### src/rtl/control_unit.sv
// Multi-cycle instruction sequencer: fetches into an internal IR, decodes it and
// steers the datapath through ALU, shift, memory, branch and jump-and-link flows.
module control_unit #(
    parameter int unsigned WIDTH = 16
) (
    input  logic             clk,
    input  logic             reset,
    input  logic [WIDTH-1:0] memdata,
    input  logic             memReady,
    input  logic [7:0]       PSR,
    output logic             PCEN,
    output logic             PSREN,
    output logic             nextInstruction,
    output logic             updateAddress,
    output logic             StoreReg,
    output logic             WriteData,
    output logic             regWrite,
    output logic             ZeroExtend,
    output logic             PCinstruction,
    output logic             SrcB,
    output logic             shiftType,
    output logic             resultEn,
    output logic             immediateRegEN,
    output logic [3:0]       ALUcond,
    output logic             jumpEN,
    output logic             BranchEN,
    output logic             jalEN,
    output logic [1:0]       chooseResult,
    output logic             memWrite
);

    typedef enum logic [3:0] {
        S_FETCH, S_DECODE, S_ALU, S_SHIFT, S_WB, S_PCINC,
        S_LOAD, S_STORE, S_BRANCH, S_JCOND, S_JAL, S_JALWB
    } state_t;

    state_t           state;
    state_t           state_next;
    logic [WIDTH-1:0] ir;
    logic [3:0]       op;
    logic [3:0]       cnd;
    logic [3:0]       opext;
    logic             cond_true;
    logic             unused_bits;

    assign op    = ir[15:12];
    assign cnd   = ir[11:8];
    assign opext = ir[7:4];
    assign unused_bits = ^{PSR[4:3], PSR[1], ir[3:0], ir >> 16};

    // Instruction register, captured only on a completed fetch
    always_ff @(posedge clk or negedge reset) begin
        if (!reset) ir <= '0;
        else if (state == S_FETCH && memReady) ir <= memdata;
    end

    always_ff @(posedge clk or negedge reset) begin
        if (!reset) state <= S_FETCH;
        else        state <= state_next;
    end

    // Branch/jump condition evaluated against the registered flags
    always_comb begin
        cond_true = 1'b0;
        unique case (cnd)
            4'b0000: cond_true =  PSR[6];
            4'b0001: cond_true = !PSR[6];
            4'b0010: cond_true =  PSR[0];
            4'b0011: cond_true = !PSR[0];
            4'b0100: cond_true =  PSR[2];
            4'b0101: cond_true = !PSR[2];
            4'b0110: cond_true =  PSR[7];
            4'b0111: cond_true = !PSR[7];
            4'b1000: cond_true =  PSR[5];
            4'b1001: cond_true = !PSR[5];
            4'b1010: cond_true = !PSR[2] && !PSR[6];
            4'b1011: cond_true =  PSR[2] ||  PSR[6];
            4'b1100: cond_true = !PSR[7] && !PSR[6];
            4'b1101: cond_true =  PSR[7] ||  PSR[6];
            4'b1110: cond_true = 1'b1;
            default: cond_true = 1'b0;
        endcase
    end

    always_comb begin
        state_next = state;
        unique case (state)
            S_FETCH:  if (memReady) state_next = S_DECODE;
            S_DECODE: begin
                unique case (op)
                    4'b0000, 4'b0001, 4'b0010, 4'b0011,
                    4'b0101, 4'b0110, 4'b1001, 4'b1011: state_next = S_ALU;
                    4'b1000: state_next = S_SHIFT;
                    4'b1100: state_next = S_BRANCH;
                    4'b0100: begin
                        unique case (opext)
                            4'b0000: state_next = S_LOAD;
                            4'b0100: state_next = S_STORE;
                            4'b1000: state_next = S_JAL;
                            4'b1100: state_next = S_JCOND;
                            default: state_next = S_PCINC;
                        endcase
                    end
                    default: state_next = S_PCINC;
                endcase
            end
            S_ALU: begin
                // Compares only update flags, so they skip write-back
                if ((op == 4'b0000 && opext == 4'b1011) || op == 4'b1011) state_next = S_PCINC;
                else state_next = S_WB;
            end
            S_SHIFT:  state_next = S_WB;
            S_LOAD:   if (memReady) state_next = S_FETCH;
            S_JAL:    state_next = S_JALWB;
            default:  state_next = S_FETCH;
        endcase
    end

    // Moore outputs; reset masks everything except the PC-sourced address select
    always_comb begin
        PCEN = 1'b0; PSREN = 1'b0; nextInstruction = 1'b0; updateAddress = 1'b0;
        StoreReg = 1'b0; WriteData = 1'b0; regWrite = 1'b0; ZeroExtend = 1'b0;
        PCinstruction = 1'b0; SrcB = 1'b0; shiftType = 1'b0; resultEn = 1'b0;
        immediateRegEN = 1'b0; ALUcond = 4'b0000; jumpEN = 1'b0; BranchEN = 1'b0;
        jalEN = 1'b0; chooseResult = 2'b00; memWrite = 1'b0;
        if (!reset) begin
            updateAddress = 1'b1;
        end else begin
            unique case (state)
                S_FETCH: begin
                    updateAddress   = 1'b1;
                    nextInstruction = memReady;
                end
                S_DECODE: begin
                    immediateRegEN = 1'b1;
                    ZeroExtend     = (op == 4'b0001) || (op == 4'b0010) || (op == 4'b0011);
                end
                S_ALU: begin
                    ALUcond      = (op == 4'b0000) ? opext : op;
                    SrcB         = (op == 4'b0000);
                    resultEn     = 1'b1;
                    chooseResult = 2'b01;
                    PSREN        = 1'b1;
                end
                S_SHIFT: begin
                    resultEn  = 1'b1;
                    shiftType = ir[4];
                    SrcB      = (opext == 4'b0100);
                end
                S_WB: begin
                    regWrite  = 1'b1;
                    WriteData = 1'b1;
                    PCEN      = 1'b1;
                end
                S_PCINC: PCEN = 1'b1;
                S_LOAD: begin
                    regWrite = memReady;
                    PCEN     = memReady;
                end
                S_STORE: begin
                    StoreReg = 1'b1;
                    memWrite = 1'b1;
                    PCEN     = 1'b1;
                end
                S_BRANCH: begin
                    PCinstruction = 1'b1;
                    BranchEN      = cond_true;
                    PCEN          = 1'b1;
                end
                S_JCOND: begin
                    SrcB   = 1'b1;
                    jumpEN = cond_true;
                    PCEN   = 1'b1;
                end
                S_JAL: begin
                    jalEN        = 1'b1;
                    jumpEN       = 1'b1;
                    SrcB         = 1'b1;
                    chooseResult = 2'b11;
                    resultEn     = 1'b1;
                    PCEN         = 1'b1;
                end
                S_JALWB: begin
                    regWrite  = 1'b1;
                    WriteData = 1'b1;
                end
                default: ;
            endcase
        end
    end

endmodule

### config.mk
export PLATFORM = ihp-sg13g2
export DESIGN_NAME = control_unit
export DESIGN_NICKNAME = d
export VERILOG_FILES = /design/src/rtl/control_unit.sv
export SDC_FILE = /design/constraint.sdc
export NUM_CORES = 1
export LEC_CHECK = 0
export ABC_CLOCK_PERIOD_IN_PS = 900
export BUFFER_PORTS_ARGS = -buffer_cell sg13g2_buf_4
export CAP_MARGIN = 20
export CORE_UTILIZATION = 47
export CTS_CLUSTER_SIZE = 5
export DETAILED_ROUTE_END_ITERATION = 8
export GPL_TIMING_DRIVEN = 0
export PLACE_DENSITY = 0.78
export RECOVER_POWER = 100
export SLEW_MARGIN = 20
export SYNTH_ARGS = -nofsm -noshare
export SYNTH_HDL_FRONTEND = slang
export SYNTH_SLANG_ARGS = --single-unit
### constraint.sdc
create_clock -name clk -period 0.9 [get_ports clk]
set_input_delay 0.045 -clock clk [delete_from_list [all_inputs] [get_ports clk]]
set_output_delay 0.045 -clock clk [all_outputs]
set_load 0.01 [all_outputs]
==> summary.md, run 1 <==
| Metric | Value |
|---|---|
| Status | finished with violations |
| Violated checks | negative setup slack |
| Detailed placement HPWL | 4530 µm |
| Power per cell area | 1300 nW/µm² |
| Leading cell types in the layout, fill and taps excluded | buf_8, buf_1, buf_4, buf_2, mux2_1 |
| Cells after synthesis | 162 |
| Final Hold Vio Count | 0 |
| # diodes | 0 |
| Max-fanout violation count | 0 |
| Worst skew pair latency | 0.20 ns |
| Endpoints failing setup | 39 |
| Fin cells | 275 |
| Port bufs | 42 |
| Clk buf depth | 2 |
| GRT Metal2 Usage | 0.260 |
| Tot Pwr | 0.00562 W |
| GRT Residual Overflow | 0 |
| Drt drc | 0 |
| Final worst path period need | 1.26 ns |
| Slew margin rel. | 0.907 |
| DP Worst Slack | -0.313 ns |
| Area of the mapped netlist | 2280 µm² |
| Row count | 18 |
| Final period utilization | 1.40 |
| Initial Utilization | 0.486 |
| Critical path class | register to output pin |
| GRT Util Overall | 0.0965 |
| Die Wd | 105 µm |
| Max Freq | 0.793 GHz |
| Cts bufs inserted | 5 |
| Placed cell count | 216 |
| Seq/Total Area, Yosys | 0.343 |
| VDD IR-drop max | 11500 µV |
| Syn avg cell area | 14.1 µm² |
| Top cells by area, synth | dfrbpq_1, mux2_1, a21oi_1, nor2_1, nand2_1 |
| RSZ-0062 raised after global routing | yes |
| Max-cap viol count | 0 |
| Final Slew Violations | 0 |
| Worst EP required | 0.85 ns |
| Routability cong. | 0.493 |
| CTS H-tree depth | 2 |
| Commonest non-fill, non-tap cell in the layout | buf_8 |
| Largest net degree at the start of global routing | 9 |
| Area delta synth->final | 89.5% |
| Avg WL per Cell | 36.3 µm |
| Vias | 1916 |
| Net count after synthesis | 189 |
| Io pins | 50 |
| DRT Pass-1 Iters | 4 |
| Final wirelength | 9990 µm |
| Synthesized flop and latch total | 16 |
| Core box area | 4700 µm² |
| Least-Margin Pin Slew | 0.233 ns |
| Post-route ant nets | 0 |
| P_leak | 88.6 nW |
| Clk slew on worst S/H paths | 0.06 ns |
| Share of cells above drive strength 1 | 0.531 |
| Max FO, Critical Path | 4 |
| Path type of the worst min-delay path | primary input to register |
| GRT busiest layer | Metal2 |
| Nets | 304 |
| CP Launch Type | register |
| TAP cells | 0 |
| Antenna violations before repair | 0 |
| CTS tree | done |
| Die Y | 105 µm |
| Vias in the first global route | 1674 |
| Setup WS post-layout | -0.361 ns |
| CTS Hold Bufs | 0 |
| Yosys top cell by area | dfrbpq_1 |
| Grt Metal4 use | 0.0131 |
| Initial drt markers | 228 |
| CTS root buf | buf_2 |
| Via-to-Cell Ratio | 6.97 |
| Worst hold slack | 0.0409 ns |
| Die ar. | 11000 µm² |
| Area share of the largest cell type after synthesis | 0.343 |
| Final core occ | 0.921 |
| Clk sinks | 16 |
| WP data arrival | 1.22 ns |
| Clock Skew | 0.0118 ns |
| Crit end category | output pin |
| Yosys warns | 1 |
| First-pass GRT wire length | 11300 µm |
| Yosys cell types | 32 |
| Metal3 GRT Util | 0.132 |
[power breakdown]
| part | internal (W) | switching [W] |
|---|---|---|
| logic | 0.00201 | 0.00153 |
| clock network | 0.000110 | 0.000183 |
| registers | 0.00145 | 0.000336 |
[logic make-up (layout without fill, tap and decap cells)]
group / count (synthesis) / in the layout / share of synthesized area
buffers and inverters: 19 / 132 / 0.0667
XOR/XNOR: 2 / 2 / 0.0127
AND/OR/NAND/NOR: 82 / 82 / 0.338
multiplexers: 16 / 16 / 0.127
AO/OA/AOI/OAI: 27 / 27 / 0.112
flip-flops: 16 / 16 / 0.343
[synth_stat cells]
library cell and number:
nor3_1 5, nand3_1 10, or3_1 2, or2_1 1, nor2b_1 5, and3_1 1
dfrbpq_1 16, mux2_1 16, buf_1 4, nor2_2 1, buf_8 1, nand2b_1 5
a221oi_1 1, o21ai_1 10, nand4_1 2, and2_1 6, or4_1 1, xnor2_1 1
buf_4 1, a22oi_1 3, and4_1 3, nor3_2 1, nor2_1 14, buf_2 4
a21oi_1 13, xor2_1 1, nor2b_2 4, inv_1 9, nand3b_1 2, nor4_1 5
nand2_2 1, nand2_1 13
[critical path, stage by stage (launching register included)]
cell and delay [ns]:
dfrbpq_2 0.22, buf_2 0.09, nor2b_2 0.09, nand2_2 0.09
nor3_2 0.13, nand3_1 0.13, nor2_1 0.13, buf_4 0.13
[stage by stage]
| step | cell area [µm²] | TNS (ns) |
|---|---|---|
| after floorplan | 2280 | 0 |
| after global placement | 2890 | -0.497 |
| after detailed placement | 2980 | -4.94 |
| after CTS | 3920 | -2.70 |
| after global routing | 4330 | -9.36 |
| final | 4330 | -7.40 |
[layer usage]
| metal | vias to the layer above | routed length (µm) |
|---|---|---|
| Metal5 | - | 0 |
| Metal4 | 2 | 1790 |
| Metal1 | 811 | - |
| Metal3 | 209 | 3840 |
| Metal2 | 894 | 4360 |
[area by class of cell]
class	count	area, µm²
sequential	16	806
multi-input combinational	127	1500
buffer	8	131
fill	113	374
timing repair buffer	110	1790
inverter	9	59.9
clock buffer	5	45.4
[worst paths after layout]
path,startpoint,to,slack (ns),depth (start not counted)
worst max-delay path,state[2]$_DFFE_PN0P_,BranchEN,-0.36,7
worst min-delay path,memdata[12],ir[12]$_DFFE_PN0P_,0.04,2
worst max register to register,state[3]$_DFFE_PN0P_,state[3]$_DFFE_PN0P_,-0.28,8
min in group asynchronous,reset,ir[9]$_DFFE_PN0P_,0.16,1
max in group asynchronous,reset,ir[7]$_DFFE_PN0P_,0.43,2
worst min register to register,ir[7]$_DFFE_PN0P_,ir[7]$_DFFE_PN0P_,0.39,1
[registers in the layout (all words and copies together) (netlist names)]
| signal | cells |
|---|---|
| state | 4 |
| ir | 12 |
[what timing repair did]
action                                  CTS  global route
hold endpoints to repair                  0             0
setup buffers                            45            19
gates resized for setup                  96            46
endpoints found under the setup margin   36            39
pin swaps                                34            19
(Power assumes the default switching activity.)
==> run 2: changes to the inputs <==
--- a/config.mk
+++ b/config.mk
@@ -5,15 +5,17 @@
 export SDC_FILE = /design/constraint.sdc
 export NUM_CORES = 1
 export LEC_CHECK = 0
+export ABC_AREA = 1
 export ABC_CLOCK_PERIOD_IN_PS = 900
 export BUFFER_PORTS_ARGS = -buffer_cell sg13g2_buf_4
 export CAP_MARGIN = 20
-export CORE_UTILIZATION = 47
+export CORE_UTILIZATION = 46
 export CTS_CLUSTER_SIZE = 5
 export DETAILED_ROUTE_END_ITERATION = 8
 export GPL_TIMING_DRIVEN = 0
-export PLACE_DENSITY = 0.78
+export PLACE_DENSITY = 0.77
 export RECOVER_POWER = 100
+export REMOVE_ABC_BUFFERS = 1
 export SLEW_MARGIN = 20
 export SYNTH_ARGS = -nofsm -noshare
 export SYNTH_HDL_FRONTEND = slang
==> summary.md, run 2 <==
| Metric | Value |
|---|---|
| Commonest non-fill, non-tap cell in the layout | buf_1 |
| Most frequent cell after synthesis | nand2_1 |
| Core box area | 4440 µm² (-5.6%) |
| Routability cong. | 0.509 (+3.4%) |
| Family with the most delay on the worst path | buffers and inverters |
| Initial drt markers | 230 (+0.88%) |
| Row count | 17 (-1) |
| Final wirelength | 8910 µm (-11%) |
| Main combinational cell family by area after synthesis | simple AND/OR/NAND/NOR gates |
| Detailed placement HPWL | 4200 µm (-7.4%) |
| Initial Utilization | 0.499 (+0.0130) |
| Status | finished with violations |
| Fillcell total | 98 (-13%) |
| XOR/XNOR share of the synthesized area | 0.00655 (-0.00616) |
| GRT Residual Overflow | 0 (unchanged) |
| Top cells by area, synth | dfrbpq_1, nand2_1, nor2_2, a21oi_2, inv_1 |
| Vias | 1843 (-3.8%) |
| Max FO, Critical Path | 8 (+4) |
| Crit end category | output pin |
| Design Area, Final | 4060 µm² (-6.1%) |
| Leading cell types in the layout, fill and taps excluded | buf_1, buf_4, nor2_2, buf_8 |
| Cells after synthesis | 175 (+8.0%) |
| Critical path class | primary input to output pin |
| Area of the mapped netlist | 2220 µm² (-3.0%) |
| Tot Pwr | 0.00501 W (-11%) |
| Setup WS post-layout | -0.288 ns (+0.0722 ns) |
| Largest net degree at the start of global routing | 9 (unchanged) |
| Drt drc | 0 (unchanged) |
| Crit-path max cell delay | 0.22 ns (about the same) |
| GRT Util Overall | 0.0905 (-0.00606) |
| RSZ-0062 raised after global routing | yes |
| Die Y | 104 µm (-0.31%) |
| Max Freq | 0.841 GHz (+6.1%) |
| CP cell instances | buf_1 > buf_4 > inv_1 > nor3_2 > inv_2 > buf_2 > nor2_2 > buf_8 |
| Seq/Total Area, Yosys | 0.354 (+0.0107) |
| Mux contribution to synthesized area | 0.0164 (-0.111) |
| Compound-Gate Fraction of Synth Area | 0.155 (+0.0428) |
| Worst EP required | 0.85 ns (about the same) |
| CTS H-tree depth | 2 (unchanged) |
| Max-cap viol count | 0 (unchanged) |
| # diodes | 0 (unchanged) |
| Slew margin rel. | 0.883 (-0.0244) |
| TAP cells | 0 (unchanged) |
| Yosys cell types | 23 (-28%) |
| Endpoints failing setup | 39 (unchanged) |
| Worst path slowest cell | inv_1 |
| WP buf/inv | 6 (+4) |
| Final core occ | 0.915 (-0.00549) |
| Clk sinks | 16 (unchanged) |
| VDD IR-drop max | 9850 µV (-14%) |
| Io pins | 50 (unchanged) |
| Clk buf depth | 2 (unchanged) |
| DP Area | 2810 µm² (-5.8%) |
| Synth Flop Type | dfrbpq_1 |
| Antenna violations before repair | 0 (unchanged) |
| Port bufs | 42 (unchanged) |
| P_leak | 83.4 nW (-5.9%) |
| Register name with the most flops | ir |
| Max-fanout violation count | 0 (unchanged) |
| Yosys warns | 1 (unchanged) |
| Yosys top cell by area | dfrbpq_1 |
| Die Wd | 104 µm (-0.31%) |
| First-pass GRT wire length | 10700 µm (-5.1%) |
| Violated checks | negative setup slack |
| Max reg flops | 12 (unchanged) |
| Path type of the worst min-delay path | primary input to register |
| Worst skew pair latency | 0.20 ns (about the same) |
| Vias in the first global route | 1659 (-0.90%) |
| WP data arrival | 1.14 ns (-0.08 ns) |
| Via-to-Cell Ratio | 6.49 (-6.9%) |
| Syn avg cell area | 12.7 µm² (-10%) |
| Post-route ant nets | 0 (unchanged) |
| Simple logic cell fraction of the synthesized area | 0.376 (+0.0376) |
| Clk slew on worst S/H paths | 0.06 ns (about the same) |
| Avg WL per Cell | 31.4 µm (-14%) |
| Final period utilization | 1.32 (-0.0803) |
| Least-Margin Pin Slew | 0.294 ns (+0.0613 ns) |
| Area share of the largest cell type after synthesis | 0.354 (+0.0107) |
| Area delta synth->final | 83.5% |
| Share of cells above drive strength 1 | 0.616 (+0.0853) |
| Final worst path period need | 1.19 ns (-0.0722 ns) |
| Nets | 313 (+3.0%) |
| Power per cell area | 1230 nW/µm² (-5.0%) |
| Clock Skew | 0.00803 ns (-0.00376 ns) |
| Cts bufs inserted | 5 (unchanged) |
| DRT Pass-1 Iters | 4 (unchanged) |
| Biggest regs | ir (12), state (4) |
| Synthesized flop and latch total | 16 (unchanged) |
| Die ar. | 10900 µm² (-0.61%) |
| Setup TNS | -7.46 ns (-0.0653 ns) |
| CTS tree | done |
| CTS root buf | buf_2 |
| Final Hold Vio Count | 0 (unchanged) |
| Synth cell count leaders | nand2_1, inv_1, nor2_2, dfrbpq_1, nor2_1 |
| CP Launch Type | primary input |
| Final Slew Violations | 0 (unchanged) |
run 2: cell types whose count changed after synthesis, sizes merged, moves of 5 or more:
cell,delta
inv,+16
mux2,-14
nand2,+24
nor2b,-5
and2,-5
nor2,+17
buf,-6
a21oi,+8
run 2: kinds of logic after synthesis:
logic type	after synthesis
mux	2
buf+inv	29
xor+xnor	1
simple gates	97
flops	16
compound gates	30
run 2: layer usage:
layer / up-vias / global-route usage / wire length [µm]
Metal3: 172 / 0.123 / 3340
Metal1: 799 / - / -
Metal5: - / 0 / 0
Metal4: 0 / 0.0183 / 1340
Metal2: 872 / 0.238 / 4240
run 2: area by class of cell:
type                            instances  area, µm²  share of cell area
Inverter                               25        194              0.0478
Timing Repair Buffer                  108       1610               0.396
Multi-Input combinational cell        130       1420               0.348
Sequential cell                        16        802               0.197
Clock buffer                            5       45.4              0.0112
run 2: path summary, 6_finish.rpt:
path                                 startpoint                 end  slack (ns)  cells after the start
min in group asynchronous                 reset  ir[15]$_DFFE_PN0P_        0.17                      1
max in group asynchronous                 reset   ir[9]$_DFFE_PN0P_        0.42                      2
min reg2reg                  ir[14]$_DFFE_PN0P_  ir[14]$_DFFE_PN0P_        0.33                      2
max                                       reset           shiftType       -0.29                      8
min                                  memdata[8]   ir[8]$_DFFE_PN0P_        0.02                      3
max reg2reg                state[1]$_DFFE_PN0P_  ir[14]$_DFFE_PN0P_       -0.26                     11
run 2: metrics by stage:
step,std cells,worst slack (ns),hold WS (ns)
floorplan,171,-0.153,0.134
global placement,213,-0.293,0.220
detailed placement,219,-0.683,0.224
CTS,270,-0.135,0.0216
global route,284,-0.361,0.0100
finish,284,-0.288,0.0193
run 2: power by group:
part	internal, W	switching (W)	total (W)
sequential	0.00141	0.000237	0.00165
clock	0.000110	0.000176	0.000286
combinational	0.00151	0.00156	0.00307
total	0.00304	0.00197	0.00501
run 2: what timing repair did:
action / in CTS / in global routing
hold buffers: 0 / 1
pin swaps: 27 / 23
endpoints found under the setup margin: 38 / 39
gates resized for setup: 93 / 42
hold endpoints to repair: 0 / 1
setup buffers: 49 / 19
run 2: tightest hold or removal path, delay by kind of cell:
| family | cells | cell delay, ns |
|---|---|---|
| compound gates | 1 | 0.03 |
| simple gates | 1 | 0.06 |
| buf+inv | 1 | 0.06 |
==> run 3: changes to the inputs <==
--- a/config.mk
+++ b/config.mk
@@ -13,6 +13,7 @@
 export CTS_CLUSTER_SIZE = 5
 export DETAILED_ROUTE_END_ITERATION = 8
 export GPL_TIMING_DRIVEN = 0
+export MAX_ROUTING_LAYER = Metal4
 export PLACE_DENSITY = 0.77
 export RECOVER_POWER = 100
 export REMOVE_ABC_BUFFERS = 1
==> summary.md, run 3 (synthesis results as in run 2) <==
| Metric | Value |
|---|---|
| Status | finished with violations |
| Violated checks | negative setup slack |
| GRT Residual Overflow | 0 (unchanged) |
| CTS tree | done |
| Largest net degree at the start of global routing | 9 (unchanged) |
| Io pins | 50 (unchanged) |
| Post-route ant nets | 0 (unchanged) |
| Max-fanout violation count | 0 (unchanged) |
| RSZ-0062 raised after global routing | yes |
| RR Endpoint | ir[15]$_DFFE_PN0P_ |
| Core box area | 4440 µm² (unchanged) |
| Power per cell area | 1230 nW/µm² (-0.21%) |
| Gate power share | 0.612 (-0.002) |
| Max-cap viol count | 0 (unchanged) |
| Initial Utilization | 0.499 (unchanged) |
| Clk sinks | 16 (unchanged) |
| Final wirelength | 8710 µm (-2.2%) |
| CP Launch Type | register |
| Max reg flops | 12 (unchanged) |
| Metal3 wire length | 3410 µm (+2.2%) |
| Clk buf depth | 2 (unchanged) |
| WP data arrival | 1.16 ns (+0.02 ns) |
| Multi-input gate area | 1420 µm² (+0.64%) |
| Worst hold slack | 0.0164 ns (-0.00296 ns) |
| Crit-path max cell delay | 0.25 ns (+0.03 ns) |
| Leading cell types in the layout, fill and taps excluded | buf_1, buf_4, nor2_2, buf_8, a21oi_2 |
| Switching Share | 0.389 (-0.00424) |
| Antenna violations before repair | 0 (unchanged) |
| Metal4 WL | 1300 µm (-2.8%) |
| Vias in the first global route | 1670 (+0.66%) |
| Clk slew on worst S/H paths | 0.07 ns (about the same) |
| Die Y | 104 µm (unchanged) |
| Max Freq | 0.831 GHz (-1.3%) |
| CTS root buf | buf_2 |
| Family with the most delay on the worst path | simple AND/OR/NAND/NOR gates |
| Reg power frac | 0.330 (about the same) |
| Slew margin rel. | 0.896 (+0.0133) |
| Die Wd | 104 µm (unchanged) |
| Avg WL per Cell | 30.8 µm (-1.9%) |
| Final period utilization | 1.34 (+0.0172) |
| # diodes | 0 (unchanged) |
| WHS Path Cells | 3 (unchanged) |
| Endpoints failing setup | 39 (unchanged) |
| Port bufs | 42 (unchanged) |
| Via-to-Cell Ratio | 6.49 (about the same) |
| Critical path class | register to output pin |
| GRT Util Overall | 0.126 (+0.0360) |
| Least-Margin Pin Slew | 0.261 ns (-0.0333 ns) |
| Most frequent CP cell | nand2_1 |
| Worst EP required | 0.85 ns (about the same) |
| Reg-to-Reg Start | state[1]$_DFFE_PN0P_ |
| Final worst path period need | 1.20 ns (+0.0155 ns) |
| Cts bufs inserted | 5 (unchanged) |
| Setup TNS | -6.38 ns (+1.08 ns) |
| Vias | 1837 (-0.33%) |
| Path type of the worst min-delay path | primary input to register |
| CTS H-tree depth | 2 (unchanged) |
| HP Start | memdata[6] |
| Fillcell total | 101 (+3.1%) |
| Setup WS post-layout | -0.304 ns (-0.0155 ns) |
| CP cell instances | nand2_1 > nand3_1 > nand2_1 > nand2_1 > nand3_1 > nand2_2 > nor2b_1 > nor2b_1 > buf_4 |
| Initial drt markers | 252 (+9.6%) |
| Sw power | 0.00196 W (-0.40%) |
| Area delta synth->final | 85.1% |
| Register-to-register setup slack | -0.23 ns (+0.03 ns) |
| Die ar. | 10900 µm² (unchanged) |
| Worst Reg-to-Reg Cells | 11 (unchanged) |
| Drt drc | 0 (unchanged) |
| Highest metal used | Metal4 |
| Nets | 312 (-0.32%) |
| Biggest regs | ir (12), state (4) |
| Row count | 17 (unchanged) |
| Reg area | 802 µm² (unchanged) |
| Worst Hold Path EP | ir[6]$_DFFE_PN0P_ |
| Final Hold Vio Count | 0 (unchanged) |
| TAP cells | 0 (unchanged) |
| P_leak | 81.3 nW (-2.4%) |
| Design Area, Final | 4100 µm² (+0.89%) |
| Register name with the most flops | ir |
| DP Area | 2810 µm² (unchanged) |
| DP Worst Slack | -0.683 ns (unchanged) |
| Worst skew pair latency | 0.20 ns (about the same) |
| Final Slew Violations | 0 (unchanged) |
| Worst path slowest cell | dfrbpq_2 |
| VDD IR-drop max | 14000 µV (+42%) |
| Clock Skew | 0.0180 ns (+0.00995 ns) |
| WP buf/inv | 1 (-5) |
| DRT Pass-1 Iters | 4 (unchanged) |
| Max FO, Critical Path | 6 (-2) |
| Internal power | 0.00308 W (+1.4%) |
| WL Metal2 | 4000 µm (-5.5%) |
| First-pass GRT wire length | 10800 µm (+0.34%) |
| Share of cells above drive strength 1 | 0.629 (+0.0128) |
| Detailed placement HPWL | 4200 µm (unchanged) |
| Routability cong. | 0.640 (+26%) |
| Clock share of power | 0.058 (about the same) |
| Commonest non-fill, non-tap cell in the layout | buf_1 |
| Crit end category | output pin |
[run 3: cell count changes in the layout (fill, tap and decap cells not counted), sizes merged]
cell / change
buf: -1
[run 3: worst reg2reg max path, stage delays in order (launching register included)]
cell,delay [ns]
dfrbpq_2,0.21
buf_8,0.08
nor2_2,0.08
inv_2,0.06
nor2_2,0.10
nand2_2,0.08
buf_8,0.10
buf_8,0.08
buf_16,0.07
buf_16,0.07
nor2_2,0.06
a21oi_2,0.03
[run 3: what timing repair did]
| action | in CTS | in global routing |
|---|---|---|
| pin swaps | 27 | 25 |
| endpoints found under the hold margin | 0 | 1 |
| hold buffers | 0 | 1 |
| resized for setup | 93 | 48 |
| setup buffers | 49 | 18 |
| endpoints found under the setup margin | 38 | 39 |
[run 3: worst max path at each step]
stage	start	to	slack (ns)	depth (start not counted)
after floorplan	state[2]$_DFFE_PN0P_	ir[13]$_DFFE_PN0P_	-0.15	5
after global routing	ir[9]$_DFFE_PN0P_	jumpEN	-0.42	9
after CTS	ir[9]$_DFFE_PN0P_	jumpEN	-0.14	9
after detailed placement	state[2]$_DFFE_PN0P_	ir[5]$_DFFE_PN0P_	-0.68	8
after global placement	state[2]$_DFFE_PN0P_	ir[13]$_DFFE_PN0P_	-0.29	5
final	ir[9]$_DFFE_PN0P_	jumpEN	-0.30	9
[run 3: power groups by stage]
stage                     sequential (W)  combinational, W  clock (W)
final                            0.00166           0.00309   0.000291
after global routing             0.00169           0.00327   0.000323
after CTS                        0.00161           0.00230   0.000271
after detailed placement         0.00158           0.00144          0
after global placement           0.00157           0.00137          0
after floorplan                  0.00153           0.00101          0
[run 3: per-layer routing]
layer,vias up,GRT usage
Metal2,863,0.239
Metal1,790,-
Metal4,0,0.0188
Metal3,184,0.123
Metal5,-,-
[run 3: through the flow]
step	total power [W]	util	instances
final	0.00504	0.923	283
after global routing	0.00528	0.923	283
after CTS	0.00417	0.833	270
after detailed placement	0.00302	0.632	219
after global placement	0.00294	0.622	213
after floorplan	0.00254	-	171
[run 3: cell type report]
cell class,instances,share of cell area
Timing Repair Buffer,107,0.398
Multi-Input combinational cell,130,0.347
Sequential cell,16,0.196
Clock buffer,5,0.0111
Inverter,25,0.0482
